## src/rtl/alu_pkg.sv

```systemverilog
// ----------------------------------------------------------------------------
// alu_pkg
//   Shared definitions for the 32-bit ripple ALU bit slices.
//   - ALU_* : 3-bit opcodes {Op2,Op1,Op0}
//   - SEL_* : 2-bit result-select codes {Op1,Op0}
//   - slice_out_t : bundled slice outputs {ri, cout, set, vout}
//   - maj3() : majority function used for the adder carry-out
// ----------------------------------------------------------------------------
package alu_pkg;

  localparam logic [2:0] ALU_AND = 3'b000;
  localparam logic [2:0] ALU_OR  = 3'b001;
  localparam logic [2:0] ALU_ADD = 3'b010;
  localparam logic [2:0] ALU_SUB = 3'b110;
  localparam logic [2:0] ALU_SLT = 3'b111;

  localparam logic [1:0] SEL_AND  = 2'b00;
  localparam logic [1:0] SEL_OR   = 2'b01;
  localparam logic [1:0] SEL_SUM  = 2'b10;
  localparam logic [1:0] SEL_LESS = 2'b11;

  typedef struct packed {
    logic ri;
    logic cout;
    logic set;
    logic vout;
  } slice_out_t;

  function automatic logic maj3(input logic a, input logic b, input logic c);
    return (a & b) | (a & c) | (b & c);
  endfunction

endpackage

```

## src/rtl/full_adder_1b.sv

```systemverilog
// ----------------------------------------------------------------------------
// full_adder_1b
//   One-bit full adder shared by every ALU bit slice.
//   Ports: a, b, cin (inputs); sum, cout (outputs). Purely combinational.
// ----------------------------------------------------------------------------
module full_adder_1b
  import alu_pkg::*;
(
  input  logic a,
  input  logic b,
  input  logic cin,
  output logic sum,
  output logic cout
);

  assign sum  = a ^ b ^ cin;
  assign cout = maj3(a, b, cin);

endmodule

```

## src/rtl/msb.sv

```systemverilog
// ----------------------------------------------------------------------------
// msb
//   Most-significant-bit slice (bit 31) of the 32-bit ripple ALU. Performs the
//   same AND/OR/ADD/SLT function as an ordinary slice and additionally
//   produces Set (routed to bit-0 Less for SLT) and Vout (signed overflow).
//
//   Parameter REG_OUT: 1 = outputs registered (1-cycle latency, async reset);
//                      0 = outputs combinational, clk/rst_n unused.
//   Optional macro SLT_OVF_CORRECT_EN: when defined, Set = sum ^ Vout so SLT
//   stays correct when the subtraction overflows; otherwise Set = sum.
//
//   Ports:
//     clk, rst_n      clock (rising edge), asynchronous active-low reset
//     Ai, Bi          operand bits 31
//     Cin             carry in from bit 30
//     Less            SLT input (tied 0 at the MSB in the top level)
//     Op2             B invert
//     Op1, Op0        result select
//     Ri              result bit 31
//     Cout            adder carry out
//     Set             signed less-than flag
//     Vout            signed overflow
// ----------------------------------------------------------------------------
module msb
  import alu_pkg::*;
#(
  parameter bit REG_OUT = 1'b1
) (
  input  logic clk,
  input  logic rst_n,
  input  logic Ai,
  input  logic Bi,
  input  logic Cin,
  input  logic Less,
  input  logic Op2,
  input  logic Op1,
  input  logic Op0,
  output logic Ri,
  output logic Cout,
  output logic Set,
  output logic Vout
);

  logic       b_inv;
  logic       sum;
  logic       carry;
  slice_out_t out_d;
  slice_out_t out_res;

  // B is inverted ahead of both the logic functions and the adder, which is
  // what turns ADD into SUB and AND/OR into A&~B / A|~B.
  assign b_inv = Bi ^ Op2;

  full_adder_1b u_fa (
    .a    (Ai),
    .b    (b_inv),
    .cin  (Cin),
    .sum  (sum),
    .cout (carry)
  );

  always_comb begin
    // NOTE: every always_comb output gets a default first so no path can
    // leave it unassigned and infer a latch.
    out_d = '0;
    unique case ({Op1, Op0})
      SEL_AND:  out_d.ri = Ai & b_inv;
      SEL_OR:   out_d.ri = Ai | b_inv;
      SEL_SUM:  out_d.ri = sum;
      SEL_LESS: out_d.ri = Less;
      default:  out_d.ri = 1'bx;
    endcase
    out_d.cout = carry;
    // Signed overflow at the MSB: carry into the sign bit differs from carry out.
    out_d.vout = Cin ^ carry;
`ifdef SLT_OVF_CORRECT_EN
    // On overflow the sign bit of the difference is inverted, so flip it back.
    out_d.set = sum ^ out_d.vout;
`else
    out_d.set = sum;
`endif
  end

  if (REG_OUT) begin : g_reg
    slice_out_t out_q;

    // NOTE: sequential state is updated with non-blocking assignments so all
    // flops sample their inputs at the same edge regardless of block order.
    always_ff @(posedge clk or negedge rst_n) begin
      if (!rst_n) begin
        out_q <= '0;
      end else begin
        out_q <= out_d;
      end
    end

    assign out_res = out_q;
  end else begin : g_comb
    assign out_res = out_d;
  end

  assign Ri   = out_res.ri;
  assign Cout = out_res.cout;
  assign Set  = out_res.set;
  assign Vout = out_res.vout;

endmodule

```

## config.mk

```make
export PLATFORM = ihp-sg13g2
export DESIGN_NAME = msb
export DESIGN_NICKNAME = d
export VERILOG_FILES = /design/src/rtl/alu_pkg.sv /design/src/rtl/full_adder_1b.sv /design/src/rtl/msb.sv
export SDC_FILE = /design/constraint.sdc
export NUM_CORES = 1
export LEC_CHECK = 0
export ABC_AREA = 1
export BUFFER_PORTS_ARGS = -buffer_cell sg13g2_buf_4
export CORE_AREA = 17 17 80 83
export DETAILED_ROUTE_END_ITERATION = 6
export DIE_AREA = 0 0 97 100
export HOLD_SLACK_MARGIN = 0.08
export PLACE_DENSITY_LB_ADDON = 0.05
export SYNTH_ARGS = -nofsm -noshare
export SYNTH_HDL_FRONTEND = slang
export SYNTH_HIERARCHICAL = 1
export SYNTH_SLANG_ARGS = --single-unit
```

## constraint.sdc

```tcl
create_clock -name clk -period 1.2 [get_ports clk]
set_clock_uncertainty 0.2 [all_clocks]
set_input_delay 0.18 -clock clk [delete_from_list [all_inputs] [get_ports clk]]
set_output_delay 0.18 -clock clk [all_outputs]
set_load 0.005 [all_outputs]
```

==> flow_summary.json, run 1 <==
{
  "status": "complete, no violations",
  "pin_count": 13,
  "fin_crit_sh": 0.807,
  "hold_class": "in2reg",
  "synth.top_cell.area_share": 0.529,
  "slew_violations": 0,
  "worstSetupEndpointType": "register",
  "die_w_um": 97,
  "ys_types": 10,
  "synth_most_common_cell": "nand2_1",
  "via_per_inst": 4.21,
  "cp.arrival_ps": 790,
  "dp_slack_ps": 65.1,
  "critPathLaunch": "Bi",
  "min_period_ps": 968,
  "grt_max_degree": 6,
  "cts_max_level": 1,
  "start_util": 0.0981,
  "yosysTopAreaCell": "dfrbpq_1",
  "worstHoldPathCells": 5,
  "power.static_leakage_nw": 198,
  "metal2_usage": 0.0314,
  "path_class": "in2reg",
  "diodes": 0,
  "wl_um": 787,
  "cts_sinks": 4,
  "path_buf_inv": 2,
  "worst-path-stages": 9,
  "dr_wl_metal4_um": 0,
  "power_density_nw_per_um2": 561,
  "route.detailed.drc": 0,
  "tap_cells": 0,
  "synth_commonest_cells": "nand2_1, dfrbpq_1, inv_1",
  "synth_ff_type": "dfrbpq_1",
  "antenna_found_initial": 0,
  "syn_area_um2": 370,
  "placeableCoreArea_um2": 3770,
  "synthTopCellsByArea": "dfrbpq_1, nand2_1, xnor2_1",
  "drv_fanout": 0,
  "netlist_instances": 24,
  "vias": 177,
  "routedLengthmetal2_um": 345,
  "cts_buffers": 3,
  "ir_worst_vdd_mv": 0.479,
  "maxCapViolCount": 0,
  "root_buffer": "buf_2",
  "max_slew_margin": 0.961,
  "ys_seq_area_frac": 0.529,
  "yosys_warnings": 4,
  "critPathTopFamily": "simple AND/OR/NAND/NOR gates",
  "wl_metal3_um": 442,
  "worstMarginPinSlew_ps": 98.4,
  "seq_area_um2": 196,
  "drt_iter0_markers": 2,
  "max_freq_mhz": 1030,
  "finalWorstSetupSlack_ps": 232,
  "rows": 16,
  "cts_buffer_depth": 2,
  "cp_common_cell": "nand2_1",
  "grt_pass1_vias": 221,
  "fin_tns_setup_ps": 0,
  "avgSynthCellArea_um2": 15.4,
  "syn_to_final_growth_pct": 67.6,
  "grt_pass1_wl_mm": 1.26,
  "drive_gt1_frac": 0.357,
  "fill_cells": 290,
  "port_buffers": 12,
  "cts_tree": "built",
  "slowest_delay_ps": 100,
  "grt_usage": 0.0142,
  "path_cells": "buf_4 > xnor2_1 > inv_1 > a21oi_1 > nand2_1 > nand2_1 > nand2b_1 > nand3_1 > nand2_1",
  "grt-ovfl-total": 0,
  "wl_per_cell_um": 18.7,
  "finalSetupViolCount": 0,
  "crit_slowest_cell": "xnor2_1",
  "hp-start": "Op0",
  "syn-num-nets": 33,
  "clk_transition_reported_paths_ps": 30,
  "ant_nets": 0,
  "finalHoldViolCount": 0,
  "metal3_usage": 0.0258,
  "ys_ff_latch": 4,
  "hold_ws_ps": 95.0,
  "metal4_usage": 0,
  "rsz0062_at_grt": "no",
  "fp.dieArea_um2": 9700,
  "die_h_um": 100,
  "critPathMaxFanout": 2,
  "fin_nets": 53,
  "multi_input_area_um2": 158,
  "crit_required_ps": 1020,
  "start_kind": "input pin",
  "grt_busiest_layer": "Metal2",
  "place_congestion": 0.474,
  "first_pass_iters": 2
}
final cells by class:
class                           count  area share
Timing Repair Buffer               15       0.360
Sequential cell                     4       0.316
Multi-Input combinational cell     17       0.254
Clock buffer                        3      0.0439
Inverter                            3      0.0263
state kept, by name (all words and copies together), names as in the netlist:
| name | flops |
|---|---|
| Cout | 1 |
| Ri | 1 |
| Set | 1 |
| Vout | 1 |
routing by layer:
| metal | share of wire | up-vias |
|---|---|---|
| Metal1 | - | 112 |
| Metal2 | 0.44 | 65 |
| Metal3 | 0.56 | 0 |
| Metal4 | 0 | 0 |
| Metal5 | 0 | - |
stage by stage:
| stage | instance area, µm² | cells | utilization | total power [W] |
|---|---|---|---|---|
| 4_1_cts | 621 | 42 | 0.164 | 0.000352 |
| 3_3_place_gp | 544 | 36 | 0.144 | 0.000266 |
| 3_5_place_dp | 544 | 36 | 0.144 | 0.000267 |
| 6_report | 621 | 42 | 0.164 | 0.000348 |
| 2_1_floorplan | 370 | 24 | - | 0.000223 |
| 5_1_grt | 621 | 42 | 0.164 | 0.000362 |
cells by family (layout without fill, tap and decap cells):
family | count (synthesis) | count (layout) | share of synthesized area
DFF | 4 | 4 | 0.529
AOI/OAI and AO/OA | 2 | 2 | 0.0490
and+or+nand+nor | 12 | 12 | 0.260
xor gates and xnor gates | 3 | 3 | 0.118
buffers and inverters | 3 | 21 | 0.0441
where the power goes:
| part | total, W | switching (W) | internal [W] |
|---|---|---|---|
| combinational | 0.0000677 | 0.0000226 | 0.0000450 |
| clock | 0.0000787 | 0.0000299 | 0.0000486 |
| sequential | 0.000202 | 0.00000302 | 0.000199 |
| total | 0.000348 | 0.0000555 | 0.000293 |
worst paths after layout:
path / to / slack, ps
hold / removal: Ri / 100
min in group asynchronous: Ri / 410
setup / recovery: Ri / 230
max in group asynchronous: Vout / 370
cell usage in the layout (no fill, tap or decap), drive strengths merged:
cell type,instances
xor2,1
nor2b,1
or2,1
a21oi,2
nand2b,2
nand2,7
xnor2,2
nand3,1
inv,3
buf,15
dfrbpq,4
dlygate4sd3,3
repair_timing:
item / 4_1_cts / 5_1_grt
gates resized for setup: 0 / 0
hold buffers: 3 / 0
hold endpoints to repair: 6 / 0
setup buffers: 0 / 0
setup endpoints to repair: 0 / 0
(Power assumes the default switching activity.)
==> run 2: changes to the inputs <==
==> constraint.sdc (replaced) <==
create_clock -name clk -period 0.83 [get_ports clk]
set_clock_uncertainty 0.2 [all_clocks]
set_input_delay 0.1245 -clock clk [delete_from_list [all_inputs] [get_ports clk]]
set_output_delay 0.1245 -clock clk [all_outputs]
set_load 0.005 [all_outputs]
==> flow_summary.json, run 2 (synthesized netlist as in run 1, its figures left out) <==
{
  "status": "finished with violations",
  "violations": "hold timing, setup timing",
  "rows": 16,
  "fin_nets": 59,
  "critPathMaxFanout": 2,
  "wl_um": 878,
  "cts_buffer_depth": 2,
  "start_kind": "input pin",
  "wl_metal3_um": 422,
  "fin_tns_setup_ps": -27.0,
  "start_util": 0.0981,
  "metal4_usage": 0,
  "worstSetupEndpointType": "register",
  "port_buffers": 12,
  "fill_cells": 290,
  "worstMarginPinSlew_ps": 87.7,
  "root_buffer": "buf_2",
  "cts_max_level": 1,
  "vias": 195,
  "cts_tree": "built",
  "rsz0062_at_grt": "yes",
  "diodes": 0,
  "maxCapViolCount": 0,
  "max_freq_mhz": 1170,
  "ant_nets": 0,
  "fin_crit_sh": 1.03,
  "fin_util": 0.186,
  "drive_gt1_frac": 0.396,
  "via_per_inst": 4.06,
  "drv_fanout": 0,
  "grt_usage": 0.0155,
  "clk_transition_reported_paths_ps": 30,
  "slew_violations": 0,
  "grt-ovfl-total": 0,
  "wl_per_cell_um": 18.3,
  "drt_iter0_markers": 2,
  "power.static_leakage_nw": 194,
  "hold_ws_ps": -30.8,
  "cts_sinks": 4,
  "fp.dieArea_um2": 9700,
  "cts_buffers": 3,
  "finalHoldViolCount": 1,
  "placeableCoreArea_um2": 3770,
  "first_pass_iters": 3,
  "metal3_usage": 0.0251,
  "hold_class": "in2reg",
  "finalWorstSetupSlack_ps": -27.0,
  "die_w_um": 97,
  "grt_pass1_wl_mm": 1.44,
  "min_period_ps": 857,
  "syn_to_final_growth_pct": 89.7,
  "power_density_nw_per_um2": 753,
  "grt_pass1_vias": 240,
  "final_cell_mix": "buf_4, buf_1, nand2_1",
  "grt_busiest_layer": "Metal2",
  "dr_wl_metal4_um": 0,
  "design_area_um2": 702,
  "finalSetupViolCount": 1,
  "ir_worst_vdd_mv": 0.848,
  "grt_max_degree": 5,
  "place_congestion": 0.470,
  "pin_count": 13,
  "path_class": "in2reg",
  "cts_hold_buf": 1,
  "place_area_um2": 586,
  "final_common_cell": "buf_4",
  "route.detailed.drc": 0,
  "routedLengthmetal2_um": 455,
  "cp.arrival_ps": 670,
  "metal2_usage": 0.0389,
  "die_h_um": 100,
  "tap_cells": 0,
  "crit_required_ps": 650,
  "antenna_found_initial": 0,
  "max_slew_margin": 0.965
}
## run 2: worst paths after layout
| kind | start | endpoint | slack, ps | depth (start not counted) |
|---|---|---|---|---|
| setup / recovery | Bi | Ri | -30 | 9 |
| hold / removal | Op1 | Ri | -30 | 3 |
| max in group asynchronous | rst_n | Ri | 50 | 2 |
| min in group asynchronous | rst_n | Vout | 360 | 2 |
## run 2: worst max-delay path: stages
cell and delay [ps]:
buf_16 60, xnor2_1 90, inv_1 70, a21oi_2 80
nand2_2 50, nand2_2 30, nand2b_1 70, nand3_1 70
nand2_1 40
## run 2: repair_timing
item | 4_1_cts | 5_1_grt
pin swaps | 2 | 1
cloned | 0 | 0
hold endpoints to repair | 7 | 2
resized for setup | 5 | 1
setup endpoints to repair | 1 | 3
setup buffers | 4 | 0
## run 2: layer usage
metal | share of wire | vias up
Metal2 | 0.52 | 70
Metal1 | - | 125
Metal3 | 0.48 | 0
Metal5 | 0 | -
Metal4 | 0 | 0
## run 2: per-stage QoR
stage / total power, W / setup slack (ps) / std cells
finish: 0.000529 / -27.0 / 48
global placement: 0.000395 / -195 / 41
global route: 0.000562 / -89.0 / 48
detailed placement: 0.000396 / -204 / 41
floorplan: 0.000324 / -56.0 / 24
CTS: 0.000532 / -30.7 / 49
## run 2: where the power goes
part	internal, W	switching (W)	total (W)
Sequential	0.000288	0.00000474	0.000292
Combinational	0.0000817	0.0000401	0.000122
Clock	0.0000703	0.0000442	0.000115
Total	0.000440	0.0000890	0.000529
## run 2: final cells by class
cell class / count / area [µm²] / share of cell area
timing repair buffer: 21 / 288 / 0.411
clock buffer: 3 / 27.2 / 0.0388
multi-input combinational: 17 / 174 / 0.248
sequential: 4 / 196 / 0.279
inverter: 3 / 16.3 / 0.0233
==> run 3: changes to the inputs <==
--- a/config.mk
+++ b/config.mk
@@ -5,13 +5,13 @@
 export SDC_FILE = /design/constraint.sdc
 export NUM_CORES = 1
 export LEC_CHECK = 0
-export ABC_AREA = 1
 export BUFFER_PORTS_ARGS = -buffer_cell sg13g2_buf_4
 export CORE_AREA = 17 17 80 83
 export DETAILED_ROUTE_END_ITERATION = 6
 export DIE_AREA = 0 0 97 100
 export HOLD_SLACK_MARGIN = 0.08
 export PLACE_DENSITY_LB_ADDON = 0.05
+export SLEW_MARGIN = 20
 export SYNTH_ARGS = -nofsm -noshare
 export SYNTH_HDL_FRONTEND = slang
 export SYNTH_HIERARCHICAL = 1
==> flow_summary.json, run 3 <==
{
  "yosys_warnings": 4,
  "crit_required_ps": 620,
  "min_period_ps": 1040,
  "cts_tree": "built",
  "path_class": "in2reg",
  "grt_max_degree": 5,
  "port_buffers": 12,
  "cts_buffer_depth": 2,
  "fin_tns_setup_ps": -288,
  "worstSetupEndpointType": "register",
  "fin_cells": 39,
  "rsz0062_at_grt": "yes",
  "drv_fanout": 0,
  "syn_area_um2": 334,
  "ys_ff_latch": 4,
  "max_slew_margin": 0.955,
  "routedLengthmetal2_um": 344,
  "vias": 172,
  "yosys.area_share.simple": 0.141,
  "cts_max_level": 1,
  "finalSetupViolCount": 3,
  "first_pass_iters": 4,
  "finalHoldViolCount": 1,
  "via_per_inst": 4.41,
  "grt_pass1_wl_mm": 1.35,
  "die_h_um": 100,
  "pin_count": 13,
  "rows": 16,
  "start_kind": "input pin",
  "die_w_um": 97,
  "synthTopCellsByArea": "dfrbpq_1, xnor2_1, xor2_1",
  "cts_hold_buf": 1,
  "hold_ws_ps": -34.6,
  "synth_commonest_cells": "dfrbpq_1, nor2_1, a21oi_1, xnor2_1, xor2_1",
  "violations": "hold timing, setup timing",
  "wl_per_cell_um": 20.4,
  "fp.dieArea_um2": 9700,
  "synth_comb_area_leader": "XOR/XNOR gates",
  "wl_um": 795,
  "root_buffer": "buf_2",
  "final_common_cell": "buf_4",
  "synth-compound-area-share": 0.0978,
  "critPathMaxFanout": 2,
  "dr_wl_metal4_um": 0,
  "fin_crit_sh": 1.25,
  "syn_to_final_growth_pct": 97.8,
  "route.detailed.drc": 0,
  "grt-ovfl-total": 0,
  "start_util": 0.0885,
  "syn-num-nets": 26,
  "max_freq_mhz": 963,
  "maxCapViolCount": 0,
  "cts_buffers": 3,
  "finalWorstSetupSlack_ps": -208,
  "fill_cells": 289,
  "place_congestion": 0.473,
  "power_w": 0.000539,
  "drt_iter0_markers": 7,
  "synthXorXnorAreaFrac": 0.174,
  "slew_violations": 0,
  "grt_pass1_vias": 225,
  "yosysTopAreaCell": "dfrbpq_1",
  "ys_seq_area_frac": 0.587,
  "fin_nets": 50,
  "synth_ff_type": "dfrbpq_1",
  "worstMarginPinSlew_ps": 112,
  "drive_gt1_frac": 0.462,
  "power_density_nw_per_um2": 817,
  "wl_metal3_um": 450,
  "placeableCoreArea_um2": 3770,
  "tap_cells": 0,
  "antenna_found_initial": 0,
  "synth.top_cell.area_share": 0.587,
  "dpl.cell_count": 34,
  "final_cell_mix": "buf_4, buf_1, dfrbpq_1",
  "synthMuxAreaShare": 0,
  "cts_sinks": 4,
  "ir_worst_vdd_mv": 1.98,
  "ant_nets": 0,
  "diodes": 0,
  "synth_most_common_cell": "dfrbpq_1",
  "cp.arrival_ps": 830,
  "status": "finished with violations",
  "avgSynthCellArea_um2": 19.6,
  "clk_transition_reported_paths_ps": 30,
  "grt_usage": 0.0150,
  "netlist_instances": 17,
  "hold_class": "in2reg",
  "power.static_leakage_nw": 197,
  "ys_types": 9
}
==> run 3: cells by family after synthesis <==
| group | Yosys count |
|---|---|
| XOR/XNOR | 4 |
| AND/OR/NAND/NOR | 6 |
| flip-flops | 4 |
| AO/OA/AOI/OAI | 3 |
==> run 3: critical path: stages <==
cell and delay [ps]:
buf_16 50, xor2_1 120, xnor2_1 120, xnor2_1 120, nor2b_1 110, a21oi_1 40
a221oi_1 140
==> run 3: through the flow <==
step	worst slack, ps	utilization	cell area, µm²
2_1_floorplan	-300	-	334
3_3_place_gp	-388	0.144	544
3_5_place_dp	-408	0.144	544
4_1_cts	-238	0.175	660
5_1_grt	-317	0.175	660
6_report	-208	0.175	660
==> run 3: layer usage <==
metal,GRT usage,share of wire,up-vias
Metal4,0,0,0
Metal1,-,-,106
Metal5,0,0,-
Metal3,0.0277,0.57,0
Metal2,0.0330,0.43,66
==> run 3: timing repair <==
action                                 4_1_cts  5_1_grt
setup buffers                                7        2
gates resized for setup                      6        2
pin swaps                                    4        4
endpoints found under the hold margin        7        3
setup endpoints to repair                    4        4
==> run 3: layout make-up <==
| cell class | instances | area (µm²) | area share |
|---|---|---|---|
| clock buffers | 3 | 27.2 | 0.0412 |
| flip-flops and latches | 4 | 196 | 0.297 |
| multi-input cells | 13 | 147 | 0.223 |
| repair buffers | 19 | 290 | 0.440 |
==> run 3: worst paths after layout <==
| kind | endpoint | start | depth (start not counted) |
|---|---|---|---|
| setup / recovery | Ri | Op2 | 7 |
| hold / removal | Ri | Op1 | 2 |
| max in group asynchronous | Vout | rst_n | 2 |
| min in group asynchronous | Set | rst_n | 2 |
==> run 3: report_power, final <==
group	switching, W	internal [W]
logic	0.0000383	0.0000893
clock network	0.0000452	0.0000703
registers	0.00000487	0.000291
